Note: the PDK is modified. The flow below ran on IHP SG13G2 with a modified .lib file, in which the cells' delays, pin capacitances and power were randomly rescaled. The results are therefore not those of the original IHP SG13G2. The other PDK files (.lef, .gds, wire RC) are unchanged.

`src/rtl/alu_cmd_sequencer.sv`:
```
// Command FIFO and issue sequencer in front of ALU_16bit.
// One command in flight; results handed off with valid/ready.
module alu_cmd_sequencer #(
  parameter int FIFO_DEPTH  = 4,
  parameter int ALU_LATENCY = 1
) (
  input  logic        clk,
  input  logic        reset,
  input  logic        cmd_valid,
  output logic        cmd_ready,
  input  logic [15:0] cmd_a,
  input  logic [15:0] cmd_b,
  input  logic [1:0]  cmd_sel,
  output logic [15:0] alu_a,
  output logic [15:0] alu_b,
  output logic [1:0]  alu_sel,
  input  logic [31:0] alu_out,
  input  logic [1:0]  alu_selected_op,
  output logic        res_valid,
  input  logic        res_ready,
  output logic [31:0] res_data,
  output logic [1:0]  res_sel,
  output logic        res_err,
  output logic        busy,
  output logic [4:0]  fifo_count
);

  localparam int PW = (FIFO_DEPTH > 1) ? $clog2(FIFO_DEPTH) : 1;

  typedef enum logic [1:0] {
    IDLE,
    WAIT,
    HOLD
  } state_t;

  state_t        state;
  logic [33:0]   mem [FIFO_DEPTH];
  logic [PW-1:0] wr_ptr;
  logic [PW-1:0] rd_ptr;
  logic [4:0]    count;
  logic [4:0]    count_nxt;
  logic [2:0]    cnt;
  logic [1:0]    iss_sel;
  logic          push;
  logic          pop;

  assign push = cmd_valid & cmd_ready;
  assign pop  = (state == IDLE) && (count != 5'd0);

  always_comb begin
    count_nxt = count;
    if (push && !pop)
      count_nxt = count + 5'd1;
    else if (!push && pop)
      count_nxt = count - 5'd1;
  end

  always_ff @(posedge clk) begin
    if (push)
      mem[wr_ptr] <= {cmd_sel, cmd_b, cmd_a};
  end

  always_ff @(posedge clk) begin
    if (reset) begin
      state     <= IDLE;
      wr_ptr    <= '0;
      rd_ptr    <= '0;
      count     <= '0;
      cmd_ready <= 1'b0;
      cnt       <= '0;
      iss_sel   <= '0;
      alu_a     <= '0;
      alu_b     <= '0;
      alu_sel   <= '0;
      res_valid <= 1'b0;
      res_data  <= '0;
      res_sel   <= '0;
      res_err   <= 1'b0;
    end else begin
      count     <= count_nxt;
      // Registered so ready rises one edge after reset drops
      cmd_ready <= (count_nxt != 5'(FIFO_DEPTH));
      if (push)
        wr_ptr <= wr_ptr + PW'(1);
      if (pop)
        rd_ptr <= rd_ptr + PW'(1);
      unique case (state)
        IDLE: begin
          if (pop) begin
            {alu_sel, alu_b, alu_a} <= mem[rd_ptr];
            iss_sel <= mem[rd_ptr][33:32];
            cnt     <= 3'(ALU_LATENCY);
            state   <= WAIT;
          end
        end
        WAIT: begin
          if (cnt == 3'd0) begin
            res_data  <= alu_out;
            res_sel   <= iss_sel;
            res_err   <= (alu_selected_op != iss_sel);
            res_valid <= 1'b1;
            state     <= HOLD;
          end else begin
            cnt <= cnt - 3'd1;
          end
        end
        HOLD: begin
          if (res_ready) begin
            res_valid <= 1'b0;
            state     <= IDLE;
          end
        end
        default: state <= IDLE;
      endcase
    end
  end

  assign busy       = (count != 5'd0) || (state != IDLE);
  assign fifo_count = count;

endmodule

```
`config.mk`:
```
export PLATFORM = ihp-sg13g2
export DESIGN_NAME = alu_cmd_sequencer
export DESIGN_NICKNAME = d
export VERILOG_FILES = /design/src/rtl/alu_cmd_sequencer.sv
export SDC_FILE = /design/constraint.sdc
export NUM_CORES = 1
export LEC_CHECK = 0
export BUFFER_PORTS_ARGS = -buffer_cell sg13g2_buf_2
export CAP_MARGIN = 15
export CORE_MARGIN = 20
export CORE_UTILIZATION = 40
export CTS_CLUSTER_SIZE = 5
export DETAILED_ROUTE_END_ITERATION = 10
export LIB_FILES = /design/modified/sg13g2_stdcell_typ_1p20V_25C.lib
export SLEW_MARGIN = 10
export SYNTH_ARGS = -nofsm -noshare
export SYNTH_HDL_FRONTEND = slang
export SYNTH_SLANG_ARGS = --single-unit
export TNS_END_PERCENT = 5
```
`constraint.sdc`:
```
create_clock -name clk -period 1.53 [get_ports clk]
set_clock_uncertainty 0.1 [all_clocks]
set_input_delay 0.2295 -clock clk [delete_from_list [all_inputs] [get_ports clk]]
set_output_delay 0.2295 -clock clk [all_outputs]
set_load 0.03 [all_outputs]
```
`ihp-sg13g2_excerpts/config.mk`:
```
# Some lines of ihp-sg13g2/config.mk
# A value set with ?= is a default, which the design's own settings replace.
export DONT_USE_CELLS += \
sg13g2_lgcp_1 \
sg13g2_sighold \
sg13g2_slgcp_1 \
sg13g2_dfrbp_2
export IO_PLACER_V ?= Metal2
export IO_PLACER_H ?= Metal3
export CORE_MARGIN ?= 17.5
export PLACE_DENSITY ?= 0.65
export MIN_ROUTING_LAYER    ?= Metal2
export MAX_ROUTING_LAYER    ?= Metal5
```
`ihp-sg13g2_excerpts/tech.lef`:
```
# Some lines of ihp-sg13g2/lef/sg13g2_tech.lef
LAYER Metal2
  TYPE ROUTING ;
  DIRECTION VERTICAL ;
  PITCH 0.48 ;
  WIDTH 0.20 ;
END Metal2
LAYER Metal3
  TYPE ROUTING ;
  DIRECTION HORIZONTAL ;
  PITCH 0.42 ;
  WIDTH 0.20 ;
END Metal3
LAYER Metal4
  TYPE ROUTING ;
  DIRECTION VERTICAL ;
  PITCH 0.48 ;
  WIDTH 0.20 ;
END Metal4
LAYER Metal5
  TYPE ROUTING ;
  DIRECTION HORIZONTAL ;
  PITCH 0.42 ;
  WIDTH 0.20 ;
END Metal5
# Some lines of ihp-sg13g2/lef/sg13g2_stdcell.lef
SITE CoreSite
  CLASS CORE ;
  SIZE 0.48 BY 3.78 ;
END CoreSite
```
`ihp-sg13g2_excerpts/setRC.tcl`:
```
# Some lines of ihp-sg13g2/setRC.tcl
# kohm/um and pF/um, for estimates until the routed wires are extracted.
set_layer_rc -layer Metal2 -resistance 2.53519E-03 -capacitance 1.69121E-04
set_layer_rc -layer Metal3 -resistance 1.54329E-03 -capacitance 1.82832E-04
set_layer_rc -layer Metal4 -resistance 6.31424E-04 -capacitance 1.66454E-04
set_layer_rc -layer Metal5 -resistance 6.84051E-04 -capacitance 8.57431E-05
set_wire_rc -signal -resistance 2.07259E-03 -capacitance 1.73072E-04
set_wire_rc -clock -resistance 2.48603E-03 -capacitance 1.44812E-04
```
`ihp-sg13g2_excerpts/modified/cells.lib`:
```
/* modified .lib (not the original values) */
/* An excerpt, not the whole library; the values are the modified ones that the flow read. Cells:
   for some kinds of gate, the type with the most instances after synthesis of the first run. Some
   cells of the worst setup path after layout of the first run are included. Some of that path's
   arcs have their delay table, with only the index points near the path's slews and loads. The
   other tables are samples, cut to their first index points. Other cells, attributes and tables are
   omitted. */
/* /design/modified/sg13g2_stdcell_typ_1p20V_25C.lib (modified) */
library (sg13g2_stdcell_typ_1p20V_25C) {
  delay_model : table_lookup;
  capacitive_load_unit (1,pf);
  leakage_power_unit : "1pW";
  time_unit : "1ns";
  voltage_unit : "1V";
  input_threshold_pct_fall : 50;
  input_threshold_pct_rise : 50;
  nom_voltage : 1.2;
  output_threshold_pct_fall : 50;
  output_threshold_pct_rise : 50;
  slew_lower_threshold_pct_fall : 20;
  slew_lower_threshold_pct_rise : 20;
  slew_upper_threshold_pct_fall : 80;
  slew_upper_threshold_pct_rise : 80;
  power_lut_template (POWER_7x7ds1) {
    variable_1 : input_transition_time;
    variable_2 : total_output_net_capacitance;
  }
  lu_table_template (TIMING_DELAY_7x7ds1) {
    variable_1 : input_net_transition;
    variable_2 : total_output_net_capacitance;
  }
  power_lut_template (passive_POWER_7x1ds1) {
    variable_1 : input_transition_time;
  }
  cell (sg13g2_a21oi_1) {
    area : 9.072;
    cell_leakage_power : 177.439;
    pin (Y) {
      direction : "output";
      function : "!((A1*A2)+B1)";
      timing () {
        related_pin : "A1";
        timing_sense : negative_unate;
        timing_type : combinational;
        cell_rise (TIMING_DELAY_7x7ds1) {
          index_1 ("0.0186, 0.0966");
          index_2 ("0.001, 0.0234, 0.039");
          values ( \
            "0.041281, 0.157259, 0.236488", \
            "0.0639301, 0.185823, 0.265425" \
          );
        }
      }
    }
    pin (A1) {
      direction : "input";
      capacitance : 0.00301392;
      rise_capacitance : 0.00298592;
      fall_capacitance : 0.00304192;
    }
    pin (A2) {
      direction : "input";
      capacitance : 0.00304949;
      rise_capacitance : 0.00309582;
      fall_capacitance : 0.00300316;
    }
    pin (B1) {
      direction : "input";
      capacitance : 0.00287829;
      rise_capacitance : 0.0029488;
      fall_capacitance : 0.00280779;
    }
  }
  cell (sg13g2_and2_1) {
    area : 9.072;
    cell_leakage_power : 319.255;
    pin (X) {
      direction : "output";
      function : "(A*B)";
      timing () {
        related_pin : "A";
        timing_sense : positive_unate;
        timing_type : combinational;
        cell_rise (TIMING_DELAY_7x7ds1) {
          index_1 ("0.0186, 0.0966");
          index_2 ("0.001, 0.0234, 0.039");
          values ( \
            "0.0616567, 0.125626, 0.16627", \
            "0.0915931, 0.156468, 0.197041" \
          );
        }
      }
    }
    pin (A) {
      direction : "input";
      capacitance : 0.00256799;
      rise_capacitance : 0.00256981;
      fall_capacitance : 0.00256615;
    }
    pin (B) {
      direction : "input";
      capacitance : 0.00256148;
      rise_capacitance : 0.00261539;
      fall_capacitance : 0.00250757;
    }
  }
  cell (sg13g2_buf_2) {
    area : 9.072;
    pin (X) {
      direction : "output";
      function : "A";
      timing () {
        related_pin : "A";
        timing_sense : positive_unate;
        timing_type : combinational;
        cell_fall (TIMING_DELAY_7x7ds1) {
          index_1 ("0.0186, 0.0966");
          index_2 ("0.001, 0.0468");
          values ( \
            "0.0763096, 0.15321", \
            "0.121661, 0.200186" \
          );
        }
      }
    }
    pin (A) {
      direction : "input";
      capacitance : 0.00196444;
      rise_capacitance : 0.00199725;
      fall_capacitance : 0.00193164;
    }
  }
  cell (sg13g2_buf_8) {
    area : 23.5872;
    cell_leakage_power : 1558.55;
    pin (X) {
      direction : "output";
      function : "A";
    }
    pin (A) {
      direction : "input";
      capacitance : 0.00642433;
      rise_capacitance : 0.00653164;
      fall_capacitance : 0.00631704;
    }
  }
  cell (sg13g2_dfrbpq_1) {
    area : 48.9888;
    cell_leakage_power : 995.506;
    pin (Q) {
      direction : "output";
      function : "IQ";
      timing () {
        related_pin : "CLK";
        timing_sense : non_unate;
        timing_type : rising_edge;
        cell_fall (TIMING_DELAY_7x7ds1) {
          index_1 ("0.0186, 0.0966, 0.174");
          index_2 ("0.001, 0.0234");
          values ( \
            "0.163542, 0.221665", \
            "0.203408, 0.261664", \
            "0.230208, 0.288433" \
          );
        }
      }
    }
    pin (CLK) {
      direction : "input";
      capacitance : 0.00301895;
      rise_capacitance : 0.00323659;
      fall_capacitance : 0.00276504;
      internal_power () {
        rise_power (passive_POWER_7x1ds1) {
          index_1 ("0.0186, 0.0966, 0.174");
          values ( \
            "0.00695948, 0.00671611, 0.00673275" \
          );
        }
      }
    }
    pin (D) {
      direction : "input";
      capacitance : 0.00154739;
      rise_capacitance : 0.00153639;
      fall_capacitance : 0.00155839;
    }
    pin (RESET_B) {
      direction : "input";
      capacitance : 0.00554446;
      rise_capacitance : 0.00555528;
      fall_capacitance : 0.00553543;
    }
    ff (IQ,IQN) {
      clear : "RESET_B'";
      clocked_on : "CLK";
      next_state : "D";
    }
  }
  cell (sg13g2_inv_1) {
    area : 5.4432;
    cell_leakage_power : 136.087;
    pin (Y) {
      direction : "output";
      function : "!(A)";
      timing () {
        related_pin : "A";
        timing_sense : negative_unate;
        timing_type : combinational;
        cell_rise (TIMING_DELAY_7x7ds1) {
          index_1 ("0.0186, 0.0966, 0.174");
          index_2 ("0.001, 0.0234, 0.039");
          values ( \
            "0.0238551, 0.0984804, 0.148639", \
            "0.0462067, 0.14776, 0.199917", \
            "0.0573728, 0.186795, 0.245035" \
          );
        }
      }
    }
    pin (A) {
      direction : "input";
      capacitance : 0.00206456;
      rise_capacitance : 0.00210182;
      fall_capacitance : 0.00202731;
    }
  }
  cell (sg13g2_mux2_1) {
    area : 18.144;
    cell_leakage_power : 302.997;
    pin (X) {
      direction : "output";
      function : "(!S*A0)+(S*A1)";
      timing () {
        related_pin : "A0";
        timing_sense : positive_unate;
        timing_type : combinational;
        cell_rise (TIMING_DELAY_7x7ds1) {
          index_1 ("0.0186, 0.0966, 0.174");
          index_2 ("0.001, 0.0234, 0.039");
          values ( \
            "0.087094, 0.164946, 0.213881", \
            "0.126244, 0.204463, 0.253504", \
            "0.152886, 0.232089, 0.281288" \
          );
        }
      }
      internal_power () {
        related_pin : "S";
        rise_power (POWER_7x7ds1) {
          index_1 ("0.0186, 0.0966");
          index_2 ("0.001, 0.0234, 0.039");
          values ( \
            "0.00717065, 0.00747132, 0.00749305", \
            "0.00709849, 0.00738392, 0.00743005" \
          );
        }
      }
    }
    pin (A0) {
      direction : "input";
      capacitance : 0.0020298;
      rise_capacitance : 0.0020608;
      fall_capacitance : 0.0019988;
    }
    pin (A1) {
      direction : "input";
      capacitance : 0.00210577;
      rise_capacitance : 0.00213664;
      fall_capacitance : 0.00207489;
    }
    pin (S) {
      direction : "input";
      capacitance : 0.00368673;
      rise_capacitance : 0.00372051;
      fall_capacitance : 0.00365294;
    }
  }
  cell (sg13g2_nand2_1) {
    area : 7.2576;
    cell_leakage_power : 152.742;
    pin (Y) {
      direction : "output";
      function : "!(A*B)";
      internal_power () {
        related_pin : "B";
        rise_power (POWER_7x7ds1) {
          index_1 ("0.0186, 0.0966, 0.174");
          index_2 ("0.001, 0.0234, 0.039");
          values ( \
            "0.00174552, 0.00187754, 0.00185545", \
            "0.00160901, 0.00175573, 0.00176038", \
            "0.00171311, 0.00170054, 0.00173375" \
          );
        }
      }
    }
    pin (A) {
      direction : "input";
      capacitance : 0.00219331;
      rise_capacitance : 0.00222501;
      fall_capacitance : 0.00216161;
    }
    pin (B) {
      direction : "input";
      capacitance : 0.00226337;
      rise_capacitance : 0.00235298;
      fall_capacitance : 0.00217375;
    }
  }
  cell (sg13g2_nand3_1) {
    area : 9.072;
    pin (Y) {
      direction : "output";
      function : "!(A*B*C)";
      timing () {
        related_pin : "C";
        timing_sense : negative_unate;
        timing_type : combinational;
        cell_fall (TIMING_DELAY_7x7ds1) {
          index_1 ("0.174, 0.3294");
          index_2 ("0.001, 0.0234, 0.039");
          values ( \
            "0.0928968, 0.23267, 0.320703", \
            "0.114622, 0.274749, 0.367853" \
          );
        }
      }
    }
    pin (A) {
      direction : "input";
      capacitance : 0.00218863;
      rise_capacitance : 0.00221596;
      fall_capacitance : 0.00216129;
    }
    pin (B) {
      direction : "input";
      capacitance : 0.00228721;
      rise_capacitance : 0.00236733;
      fall_capacitance : 0.00220709;
    }
    pin (C) {
      direction : "input";
      capacitance : 0.00226417;
      rise_capacitance : 0.00235619;
      fall_capacitance : 0.00217215;
    }
  }
  cell (sg13g2_nor2_1) {
    area : 7.2576;
    cell_leakage_power : 90.3866;
    pin (Y) {
      direction : "output";
      function : "!(A+B)";
    }
    pin (A) {
      direction : "input";
      capacitance : 0.00273661;
      rise_capacitance : 0.00271096;
      fall_capacitance : 0.00276226;
    }
    pin (B) {
      direction : "input";
      capacitance : 0.00262715;
      rise_capacitance : 0.00269349;
      fall_capacitance : 0.00256081;
    }
  }
  cell (sg13g2_nor3_2) {
    area : 16.3296;
    pin (Y) {
      direction : "output";
      function : "!(A+B+C)";
      timing () {
        related_pin : "A";
        timing_sense : negative_unate;
        timing_type : combinational;
        cell_rise (TIMING_DELAY_7x7ds1) {
          index_1 ("0.0186, 0.0966");
          index_2 ("0.001, 0.0468");
          values ( \
            "0.068424, 0.269023", \
            "0.0929926, 0.295834" \
          );
        }
      }
    }
    pin (A) {
      direction : "input";
      capacitance : 0.00518372;
      rise_capacitance : 0.00512452;
      fall_capacitance : 0.00524292;
    }
    pin (B) {
      direction : "input";
      capacitance : 0.00517662;
      rise_capacitance : 0.00517513;
      fall_capacitance : 0.0051781;
    }
    pin (C) {
      direction : "input";
      capacitance : 0.00501466;
      rise_capacitance : 0.00516884;
      fall_capacitance : 0.00486049;
    }
  }
  cell (sg13g2_o21ai_1) {
    area : 9.072;
    cell_leakage_power : 224.153;
    pin (Y) {
      direction : "output";
      function : "!((A1+A2)*B1)";
      timing () {
        related_pin : "A1";
        timing_sense : negative_unate;
        timing_type : combinational;
        cell_rise (TIMING_DELAY_7x7ds1) {
          index_1 ("0.0186, 0.0966");
          index_2 ("0.001, 0.0234");
          values ( \
            "0.0741941, 0.248226", \
            "0.105837, 0.284196" \
          );
        }
      }
    }
    pin (A1) {
      direction : "input";
      capacitance : 0.00266352;
      rise_capacitance : 0.0027367;
      fall_capacitance : 0.00259035;
    }
    pin (A2) {
      direction : "input";
      capacitance : 0.00263907;
      rise_capacitance : 0.00278676;
      fall_capacitance : 0.00249139;
    }
    pin (B1) {
      direction : "input";
      capacitance : 0.00253561;
      rise_capacitance : 0.0026067;
      fall_capacitance : 0.00246452;
    }
  }
  cell (sg13g2_or2_1) {
    area : 9.072;
    cell_leakage_power : 199.917;
    pin (X) {
      direction : "output";
      function : "(A+B)";
      timing () {
        related_pin : "A";
        timing_sense : positive_unate;
        timing_type : combinational;
        cell_rise (TIMING_DELAY_7x7ds1) {
          index_1 ("0.0186, 0.0966, 0.174");
          index_2 ("0.001, 0.0234, 0.039");
          values ( \
            "0.045657, 0.0990962, 0.134277", \
            "0.0757596, 0.129623, 0.164846", \
            "0.0951726, 0.14974, 0.18493" \
          );
        }
      }
    }
    pin (A) {
      direction : "input";
      capacitance : 0.00202437;
      rise_capacitance : 0.00201663;
      fall_capacitance : 0.00203212;
    }
    pin (B) {
      direction : "input";
      capacitance : 0.00188364;
      rise_capacitance : 0.00192615;
      fall_capacitance : 0.00184112;
    }
  }
  cell (sg13g2_tiehi) {
    area : 7.2576;
    cell_leakage_power : 130.649;
    pin (L_HI) {
      direction : "output";
      function : "1";
    }
  }
  cell (sg13g2_xor2_1) {
    area : 14.5152;
    cell_leakage_power : 192.21;
    pin (X) {
      direction : "output";
      function : "(A^B)";
      timing () {
        related_pin : "A";
        timing_sense : non_unate;
        timing_type : combinational;
        cell_rise (TIMING_DELAY_7x7ds1) {
          index_1 ("0.0186, 0.0966, 0.174");
          index_2 ("0.001, 0.0234, 0.039");
          values ( \
            "0.0757568, 0.24596, 0.362533", \
            "0.112668, 0.288659, 0.405611", \
            "0.135257, 0.324603, 0.442533" \
          );
        }
      }
    }
    pin (A) {
      direction : "input";
      capacitance : 0.00551546;
      rise_capacitance : 0.0055811;
      fall_capacitance : 0.0054498;
    }
    pin (B) {
      direction : "input";
      capacitance : 0.00493019;
      rise_capacitance : 0.0050081;
      fall_capacitance : 0.00485227;
    }
  }
}
```
Results with the modified .lib:
### Word level (Yosys, flattened, before mapping)

Memories as Yosys holds them, arrays and structs flattened. A register that Yosys moved wholly into a read port is not among the register bits.
Index checks and enable logic that the tools add are counted.

| word-level totals | value |
|---|---|
| input bits | 72 |
| output and inout port bits | 77 |
| register bits after elaboration | 51 |
| memories | 1 |
| logic and storage cells | 56 |
| bits in writable memories | 136 |

Memory list:

| name | depth | bits a word | read ports | clocked after Yosys merged registers in | wr ports | RTL line | text |
|---|---|---|---|---|---|---|---|
| mem | 4 | 34 | 1 | 1 | 1 | 37 | `logic [33:0] mem [FIFO_DEPTH];` |

| operators by class | value |
|---|---|
| bitwise logic cells | 1 |
| add/subtract/negate cells | 5 |
| reductions and logical operators | 17 |
| equal/unequal tests | 8 |
| multiplexer cells | 14 |

Operator list:

| cell | count |
|---|---|
| $mux W5 | 2 |
| $reduce_and A3 Y1 | 3 |
| $ne A2 B2 Y1 const B | 4 |
| $mux W2 | 3 |
| $mux W3 | 2 |
| $pmux W2 S3 | 1 |
| $pmux W3 S2 | 1 |
| $reduce_bool A2 Y1 | 3 |
| $add A5 B1 Y5 const B | 1 |
| $ne A5 B3 Y1 const B | 1 |
| $reduce_bool A5 Y1 | 1 |
| $sub A5 B1 Y5 const B | 1 |
| $add A2 B1 Y2 const B | 2 |
| $mux W1 | 4 |
| $reduce_and A2 Y1 | 2 |
| $logic_and A1 B1 Y1 | 3 |
| $logic_not A3 Y1 | 1 |
| $sub A3 B1 Y3 const B | 1 |
| $eq A2 B1 Y1 const B | 1 |
| $eq A2 B2 Y1 const B | 1 |
| $logic_not A1 Y1 | 2 |
| $logic_not A2 Y1 | 1 |
| $ne A2 B2 Y1 | 1 |
| $pmux W1 S2 | 1 |
| other kinds (2) | 2 |

### Longest topological paths before layout

Gate-level depths: netlist of the first run.

| logic depth | value |
|---|---|
| depth after elaboration | 6 |
| mapped depth | 7 |
| mapped depth without buffers | 5 |

### Worst setup path before layout of the first run

OpenSTA, ideal clock, no wires.

| timing path | value |
|---|---|
| path type | register to register |
| from | reg count[0], in the netlist fifo_count[0] |
| to | reg iss_sel[0], read port of mem |
| path slack | 0.305 ns |
| library setup time | 0.135 ns |
| stages on the path, launching flop included | 8 |
| arrival time | 0.989 ns |
| path buffers | 3 |
| data required time | 1.295 ns |
| period minus slack after synthesis | 1.225 ns |
| path through | dfrbpq_1 -> buf_16 -> nor3_2 -> a21o_2 -> buf_16 -> buf_16 -> nand2_2 -> a21oi_2 |

| between the ends | value |
|---|---|
| cells in the longest elaborated chain, start to end | 3 |

Ends and longest elaborated chain:

| item | RTL line | text |
|---|---|---|
| start, declared | 40 | `logic [4:0] count;` |
| start signal, assigned | 80 | `count <= count_nxt;` |
| $reduce_bool A5 Y1 | 48 | `assign pop = (state == IDLE) && (count != 5'd0);` |
| $logic_and A1 B1 Y1 | 48 |  |
| $reduce_and A2 Y1 (no line) | -- |  |
| end, declared | 43 | `logic [1:0] iss_sel;` |

Every way passes these cells.
A chain may end at the register's enable or synchronous reset.

### Final worst setup path of the first run

| timing path | value |
|---|---|
| from | reg count[0], in the netlist fifo_count[0] |
| to | out busy |

| between the ends | value |
|---|---|
| cells in the longest elaborated chain, start to end | 2 |

Ends and longest elaborated chain:

| item | RTL line | text |
|---|---|---|
| $reduce_bool A5 Y1 | 118 | `assign busy = (count != 5'd0) \|\| (state != IDLE);` |
| $logic_or A1 B1 Y1 | 118 |  |
| end, declared | 24 | `output logic busy,` |

Every way passes these cells.

### Cells and area after synthesis of the first run, for the excerpt's cell types

Instances and area:

| library cell | count | area (um2) |
|---|---|---|
| dfrbpq_1 | 221 | 10826.5 |
| mux2_1 | 137 | 2485.7 |
| nand2_1 | 119 | 863.7 |
| a21oi_1 | 55 | 499.0 |
| buf_8 | 21 | 495.3 |
| nor2_1 | 14 | 101.6 |
| nand3_1 | 7 | 63.5 |
| xor2_1 | 5 | 72.6 |
| buf_2 | 5 | 45.4 |
| nor3_2 | 4 | 65.3 |
| and2_1 | 4 | 36.3 |
| o21ai_1 | 3 | 27.2 |
| or2_1 | 3 | 27.2 |
| inv_1 | 3 | 16.3 |
| tiehi | 1 | 7.3 |
| types not in the excerpt (22) | 139 | 2863.1 |
| total | 741 | 18496.0 |

### Slew, load and delay along the final worst setup path of the first run

Loads are pin plus wire capacitance. Wire resistance can move a delay away from a plain table lookup.

| launch | value |
|---|---|
| path type | register to output |
| clock arrival at the launching flip-flop | 0.3712 ns |

Arcs:

| library cell | arc | transitions | wire delay to the input (ns) | input slew (ns) | load (pF) | arc delay (ns) | arrival at the output (ns) |
|---|---|---|---|---|---|---|---|
| dfrbpq_1 | CLK to Q | rise to fall | 0.0000 | 0.0286 | 0.0112 | 0.1950 | 0.5662 |
| nor3_2 | A to Y | fall to rise | 0.0001 | 0.0453 | 0.0269 | 0.1903 | 0.7566 |
| nand3_1 | C to Y | rise to fall | 0.0004 | 0.1926 | 0.0052 | 0.1222 | 0.8792 |
| buf_2 | A to X | fall to fall | 0.0001 | 0.0739 | 0.0338 | 0.1640 | 1.0433 |

| at the end point | value |
|---|---|
| arrival time | 1.0438 ns |
| data required time | 1.2005 ns |
| path slack | 0.1567 ns |

Results with the modified .lib:
==> results.md, run 1 <==
* Post-route insts no fill at 1271
* Post-CTS setup buffer count at 0
* First-pass GRT wire length at 52000 um
* Final count of negative-setup-slack endpoints at 0
* Most common cell in the netlist: dfrbpq_1
* Sequential group share of total power at 42.8%
* Min cycle time layout at 1370 ps
* Post-Route WL at 34000 um
* Share of cells above drive strength 1 at 22.0%
* Die width at 255 um
* Max-slew violations at 0
* Initial Utilization at 40.7%
* DR vias/cell at 5.20
* # diodes at 0
* Skew-Pair Late Insertion Delay at 370 ps
* Die Span Y at 255 um
* Remaining antenna violation count at 0
* GR Overflow Total at 0
* GPL Wtd Cong at 0.562
* Post-DP HPWL at 24800 um
* Synth Instances at 741
* Worst setup path class: reg -> out
* Post-synth top area cell: dfrbpq_1
* CTS tree: built
* Final Hold Viols at 0
* Max_cap viols at 0
* TNS Setup at 0 ps
* Row count at 56
* CP Capture Type: output port
* Combinational Power Share at 25.9%
* Boundary Pins at 149
* Fin nets at 1340
* Clock network power share at 31.3%
* Power per cell area at 680 nW/um^2
* Vias in the first global route at 7410
* Crit start category: flop
* Total track usage at 6.91%
* Max Freq at 728 MHz
* Initial DRT Pass Iterations at 4
* Crit path DAT at 1040 ps
* Tot Pwr at 16.6 mW
* Register area share after synthesis at 58.5%
* Hold EP: wr_ptr[1]
* Pins over their fanout limit at 0
* Req. time, crit path at 1200 ps
* Sw Share at 29.3%
* Yosys warning count at 1
* Netlist cell types at 37
* Die area at 65000 um^2
* Slew headroom at 87.6%
* Syn avg cell area at 25.0 um^2
* Synth Cell Area at 18500 um^2
* Worst R2R Path Depth at 5
* Util after Layout at 53.9%
* Number of tap instances at 0
* Commonest cells post-synth: dfrbpq_1 (221), mux2_1 (137), nand2_1 (119), a21oi_1 (55), mux4_1 (34)
* Initial antenna violation count at 0
* Synth area leaders: dfrbpq_1 (59%), mux2_1 (13%), mux4_1 (7.0%)
* Root buf cell: buf_8
* Core Footprint at 45400 um^2
* Clk pin slew, worst setup/hold paths at 30 ps
* Port Buffers at 148
* Pint at 11.8 mW
* P_leak at 3280 nW
* DRC viols at 0
* HP Class: in -> reg
* Largest net degree at the start of global routing at 9
* CTS Buf Count at 54
* R2r setup slk at 160 ps
* Yosys top cell area share at 58.5%
* Reg2reg end: alu_a[1]
* Main flop type after synthesis: dfrbpq_1
* Reg2reg start: rd_ptr[0]
* Via count of the routed design at 6615
* Synth Register Bits at 221
* Hold Path Origin: cmd_valid
* CTS Buffer Depth at 3
* Routed WL per cell at 26.7 um
* Worst slew pin tran at 312 ps
* Crit path max fanout at 5
* Dpl cells at 1145
* TritonCTS Sinks at 221
* RSZ-0062 raised after global routing: no
* Worst VDD drop at 12.4 mV
* Worst Hold Depth at 4
* Drt initial violations at 211
* Fin crit share at 89.8%
* Outcome: completed
* # H-tree levels at 3
* Layout area overhead at 32.3%
* Psw at 4.88 mW
## layout by cell type (no fill, tap or decap)
cell	count
and2_1	4
dfrbpq_1	221
a21oi_2	21
nor4_2	1
mux4_1	34
buf_2	170
o21ai_1	3
a21o_2	1
nor2b_1	5
nand2_2	21
mux2_2	1
xor2_1	5
or2_1	3
xnor2_1	4
or3_1	1
nor3_1	3
nand3_1	7
buf_4	1
a21oi_1	55
inv_4	1
inv_1	3
buf_8	9
a221oi_1	4
buf_1	71
tiehi	221
nor2_2	1
a22oi_1	1
or2_2	1
nor2_1	14
mux2_1	137
nand2b_1	6
a21o_1	1
buf_16	48
nor4_1	1
nand2_1	119
nor3_2	4
nand3b_1	1
dlygate4sd3_1	67
## state kept, by name (all words and copies together), names as in the netlist, 3 cells and up
signal and count:
alu_a 16, alu_b 16, cnt 3, fifo_count 5
mem 136, res_data 32
## worst max path at each step
stage	cells after the start	start	endpoint
after floorplan	7	fifo_count[0]	iss_sel[0]
after global placement	6	cmd_valid	mem[3][26]
after detailed placement	6	cmd_valid	mem[0][3]
after CTS	3	fifo_count[0]	busy
after global routing	3	fifo_count[0]	busy
final	3	fifo_count[0]	busy
## logic make-up (layout without fill, tap and decap cells)
logic type / after synthesis / count (layout) / share of synthesized area (%)
and+or+nand+nor: 192 / 192 / 8.61
DFF: 221 / 221 / 58.5
muxes: 172 / 172 / 20.6
AOI/OAI and AO/OA: 86 / 86 / 5.01
xor gates and xnor gates: 9 / 9 / 0.706
buffers and inverters: 60 / 370 / 6.54
other: 1 / 221 / 0.0392
## power by group through the flow
stage | clock network, mW | logic (mW) | registers [mW]
3_5_place_dp | 0 | 4.28 | 7.19
3_3_place_gp | 0 | 4.22 | 7.15
2_1_floorplan | 0 | 3.03 | 7.52
5_1_grt | 5.53 | 4.79 | 7.28
4_1_cts | 5.28 | 4.37 | 7.15
6_report | 5.21 | 4.31 | 7.12
## stage by stage
stage                     area [um^2]  worst slack (ps)  hold WS [ps]
after detailed placement        21000               138           186
after global routing            24500              45.0          44.9
after CTS                       24400               123         0.632
after global placement          21000               162           182
final                           24500               157          58.1
after floorplan                 20100               305           197
## final cells by class
cell class	instances	area, um^2
fill	2366	21000
sequential	221	10800
inverter	3	16.3
tie	221	1600
clock buffer	58	2400
clock inverter	1	10.9
multi-input combinational	459	6450
timing repair buffer	308	3150
## what timing repair did
item | CTS | global route
gates resized for setup | 0 | 0
hold endpoints to repair | 119 | 13
hold buffers | 63 | 4
## per-layer routing
layer	routed length (um)	share of wire [%]	global-route usage, %	vias up
Metal5	0	0	0	-
Metal4	73	0.21	0	0
Metal3	15800	46	11.6	27
Metal2	18100	53	16.5	2950
Metal1	-	-	-	3638
## critical path, stage by stage, from the launching register on
cell,delay [ps]
dfrbpq_1,200
nor3_2,190
nand3_1,120
buf_2,160
Note: power is estimated with default switching activity, not from simulation.
==> run 2: changes to the inputs <==
- CORE_MARGIN: 20 -> 22
Results with the modified .lib:
==> results.md, run 2 (synthesis gave the netlist of run 1 again) <==
* Die Span Y at 259 um
* Req. time, crit path at 1670 ps
* Total track usage at 6.66%
* Cts repair resizes at 0
* Crit start category: flop
* Remaining antenna violation count at 0
* Clk pin slew, worst setup/hold paths at 30 ps
* Final Hold Viols at 0
* Share of cells above drive strength 1 at 21.8%
* Max reg flops at 136
* # H-tree levels at 3
* Port Buffers at 148
* HP Class: in -> reg
* Skew-Pair Late Insertion Delay at 370 ps
* Die width at 259 um
* Worst setup path class: reg -> reg
* Outcome: completed
* Die area at 67100 um^2
* Fin crit share at 91.6%
* Core Footprint at 45400 um^2
* Fin nets at 1328
* Max-slew violations at 0
* Crit path max fanout at 8
* First-pass GRT wire length at 51300 um
* Post-CTS setup buffer count at 0
* Drt initial violations at 162
* Number of tap instances at 0
* Row count at 56
* Post-route insts no fill at 1259
* CTS Buffer Depth at 3
* Pins over their fanout limit at 0
* GPL Wtd Cong at 0.507
* RSZ-0062 raised after global routing: no
* Routed WL per cell at 27.2 um
* Largest Register: mem
* TNS Setup at 0 ps
* Largest net degree at the start of global routing at 9
* Dpl cells at 1139
* Root buf cell: buf_8
* P_leak at 3310 nW
* DRC viols at 0
* CP Capture Type: flop
* Largest regs: mem x136, res_data x32
* Crit path DAT at 1540 ps
* R2r setup slk at 130 ps
* TritonCTS Sinks at 221
* CTS tree: built
* Post-DP HPWL at 25500 um
* Initial DRT Pass Iterations at 4
* Util after Layout at 53.5%
* Most frequent cells in the layout: dfrbpq_1 (221), tiehi (221), buf_2 (164)
* Boundary Pins at 149
* Final count of negative-setup-slack endpoints at 0
* # diodes at 0
* CTS Buf Count at 54
* Min cycle time layout at 1400 ps
* Initial Utilization at 40.7%
* Max_cap viols at 0
* DR vias/cell at 5.26
* Worst VDD drop at 5.71 mV
* Max Freq at 713 MHz
* Power per cell area at 685 nW/um^2
* Post-Route WL at 34300 um
* Initial antenna violation count at 0
* Vias in the first global route at 7351
* Slew headroom at 82.4%
* Worst slew pin tran at 442 ps
* GR Overflow Total at 0
* Layout area overhead at 31.5%
* Via count of the routed design at 6628
==> run 2: changes by cell type in the layout (fill, tap and decap cells not counted), sizes merged <==
cell | previous run | this run
buf | 299 | 293
dlygate4sd3 | 67 | 61
==> run 2: power by group <==
group | internal (mW) | switching [mW]
combinational | 1.86 | 2.46
sequential | 6.54 | 0.586
clock | 3.33 | 1.88
total | 11.7 | 4.92
==> run 2: metal layers <==
layer	share of wire [%]	track usage (%)	wire length [um]	up-vias
Metal1	-	-	-	3629
Metal2	51	15.4	17400	2945
Metal3	48	11.6	16500	52
Metal4	1.0	0.0263	357	2
Metal5	0.0058	0	2	-
==> run 2: final timing paths <==
path / startpoint / to / cells after the start
worst min register to register: res_data[6] / res_data[6] / 2
worst max-delay path: wr_ptr[0] / mem[1][10] / 5
worst min-delay path: cmd_sel[0] / mem[3][32] / 2
worst max register to register: wr_ptr[0] / mem[1][10] / 5
==> run 2: worst max-delay path, cell delays in order, from the launching register on <==
cell	delay, ps
dfrbpq_1	250
nand3_1	140
nor2_1	100
buf_1	220
buf_2	250
mux2_1	210
==> run 2: final cells by class <==
type	instances	area, um^2
Fill cell	2369	21100
Sequential cell	221	10800
Multi-Input combinational cell	459	6450
Timing Repair Buffer	296	3000
Clock buffer	58	2400
Tie cell	221	1600
Inverter	3	16.3
Clock inverter	1	10.9
==> run 2: stage by stage <==
stage | instance area, um^2 | worst slack, ps | hold WS (ps) | total power [mW]
2_1_floorplan | 20100 | 305 | 197 | 10.5
3_3_place_gp | 20900 | 72.1 | 184 | 11.4
3_5_place_dp | 20900 | 62.7 | 186 | 11.5
4_1_cts | 24200 | 107 | 1.45 | 16.8
5_1_grt | 24300 | 15.0 | 0.0807 | 17.6
6_report | 24300 | 128 | 16.3 | 16.7
==> run 2: repair_timing <==
item / CTS / global route
endpoints found under the hold margin: 92 / 11
endpoints found under the setup margin: 0 / 0
hold buffers: 54 / 7
==> run 3: changes to the inputs <==
- CORE_UTILIZATION: 40 -> 32
Results with the modified .lib:
==> results.md, run 3 (synthesis gave the netlist of run 1 again) <==
* Tot Pwr at 16.8 mW
* Dpl cells at 1143
* DRC viols at 0
* Die area at 80900 um^2
* HP Class: in -> reg
* Die width at 284 um
* Crit path max fanout at 5
* Core Footprint at 57200 um^2
* Number of tap instances at 0
* Fin nets at 1340
* Worst Hold Depth at 4
* Reg2reg start: state[0]
* Max reg flops at 136
* CP Capture Type: output port
* Layout area overhead at 32.3%
* DR vias/cell at 5.17
* CTS Buffer Depth at 3
* Fin crit share at 92.0%
* Post-route insts no fill at 1271
* CTS tree: built
* TritonCTS Sinks at 221
* Row count at 63
* Placement Cell Area at 20900 um^2
* Worst slew pin tran at 383 ps
* Fillers at 3309
* First-pass GRT wire length at 53900 um
* Outcome: completed
* Hold EP: wr_ptr[1]
* CP max stage delay at 200 ps
* Worst VDD drop at 8.40 mV
* Max Freq at 710 MHz
* Final Cell Area at 24500 um^2
* Share of cells above drive strength 1 at 22.0%
* Pins over their fanout limit at 0
* CP Cell Sequence: nor3_2 > nand3_1 > buf_4
* Port Buffers at 148
* Final Hold Viols at 0
* Most frequent cells in the layout: dfrbpq_1 (221), tiehi (221), buf_2 (168)
* Min cycle time layout at 1410 ps
* Req. time, crit path at 1200 ps
* Crit-path slowest cell: dfrbpq_1
* Metal2 WL at 18000 um
* Clk pin slew, worst setup/hold paths at 30 ps
* Routed WL per cell at 27.9 um
* Sequential Area at 10800 um^2
* Skew-Pair Late Insertion Delay at 370 ps
* Wire length on Metal3 at 17200 um
* Boundary Pins at 149
* Largest Register: mem
* Die Span Y at 284 um
* Final count of negative-setup-slack endpoints at 0
* Via count of the routed design at 6574
* Post-Route WL at 35500 um
* Hold Path Origin: cmd_valid
* Worst setup path class: reg -> out
* Post-DP HPWL at 26600 um
* Reg2reg end: res_data[7]
* Max_cap viols at 0
* TNS Setup at 0 ps
* Crit path DAT at 1080 ps
* # H-tree levels at 3
* Worst R2R Path Depth at 6
* RSZ-0062 raised after global routing: no
* Total track usage at 5.79%
* Initial Utilization at 32.4%
* Multi-input gate area at 6450 um^2
* Max-slew violations at 0
* Slew headroom at 84.7%
* R2r setup slk at 140 ps
* Largest regs: mem x136, res_data x32
* Drt initial violations at 216
* # diodes at 0
* Remaining antenna violation count at 0
* GPL Wtd Cong at 0.560
* Initial antenna violation count at 0
* WL Metal4 at 299 um
* Crit start category: flop
* P_leak at 4910 nW
* Largest net degree at the start of global routing at 9
* CTS Buf Count at 54
* Vias in the first global route at 7319
* Power per cell area at 687 nW/um^2
* Root buf cell: buf_8
* Initial DRT Pass Iterations at 4
* GR Overflow Total at 0
-- run 3: cell type report --
cell class,count,area share (%)
clock inverter,1,0.0445
tie,221,6.55
multi-input combinational,459,26.4
timing repair buffer,308,12.9
clock buffer,58,9.83
sequential,221,44.2
inverter,3,0.0667
-- run 3: timing repair --
item | 4_1_cts | 5_1_grt
setup endpoints to repair | 0 | 1
hold buffers | 67 | 0
resized for setup | 0 | 1
endpoints found under the hold margin | 163 | 0
setup buffers | 0 | 2
-- run 3: critical path: cells and delay by family, from the launching register on --
family / cells / cell delay (ps)
and+or+nand+nor: 2 / 340
DFF: 1 / 200
buffers and inverters: 1 / 180
-- run 3: metrics by stage --
stage	util, %	setup slack (ps)	hold slack, ps
after CTS	42.8	11.0	63.2
final	42.8	122	93.7
after global placement	36.6	118	184
after detailed placement	36.6	117	187
after global routing	42.8	17.3	68.5
after floorplan	-	305	197
-- run 3: power breakdown --
group          total [mW]  switching (mW)  internal (mW)
sequential           7.12           0.578           6.54
clock                5.25            1.92           3.33
combinational        4.43            2.53           1.89
total                16.8            5.03           11.8
-- run 3: routing by layer --
| metal | vias to the layer above | GRT usage (%) | share of wire (%) |
|---|---|---|---|
| Metal5 | - | 0 | 0 |
| Metal4 | 0 | 0.0319 | 0.84 |
| Metal3 | 33 | 10.1 | 48 |
| Metal2 | 2897 | 13.4 | 51 |
| Metal1 | 3644 | - | - |
-- run 3: worst max path at each step --
stage | start | end | slack [ps] | cells past startpoint
4_1_cts | fifo_count[0] | busy | 10 | 3
2_1_floorplan | fifo_count[0] | iss_sel[0] | 310 | 7
3_5_place_dp | cmd_valid | mem[1][1] | 120 | 6
6_report | fifo_count[0] | busy | 120 | 3
5_1_grt | fifo_count[4] | busy | 20 | 3
3_3_place_gp | fifo_count[0] | alu_b[7] | 120 | 6
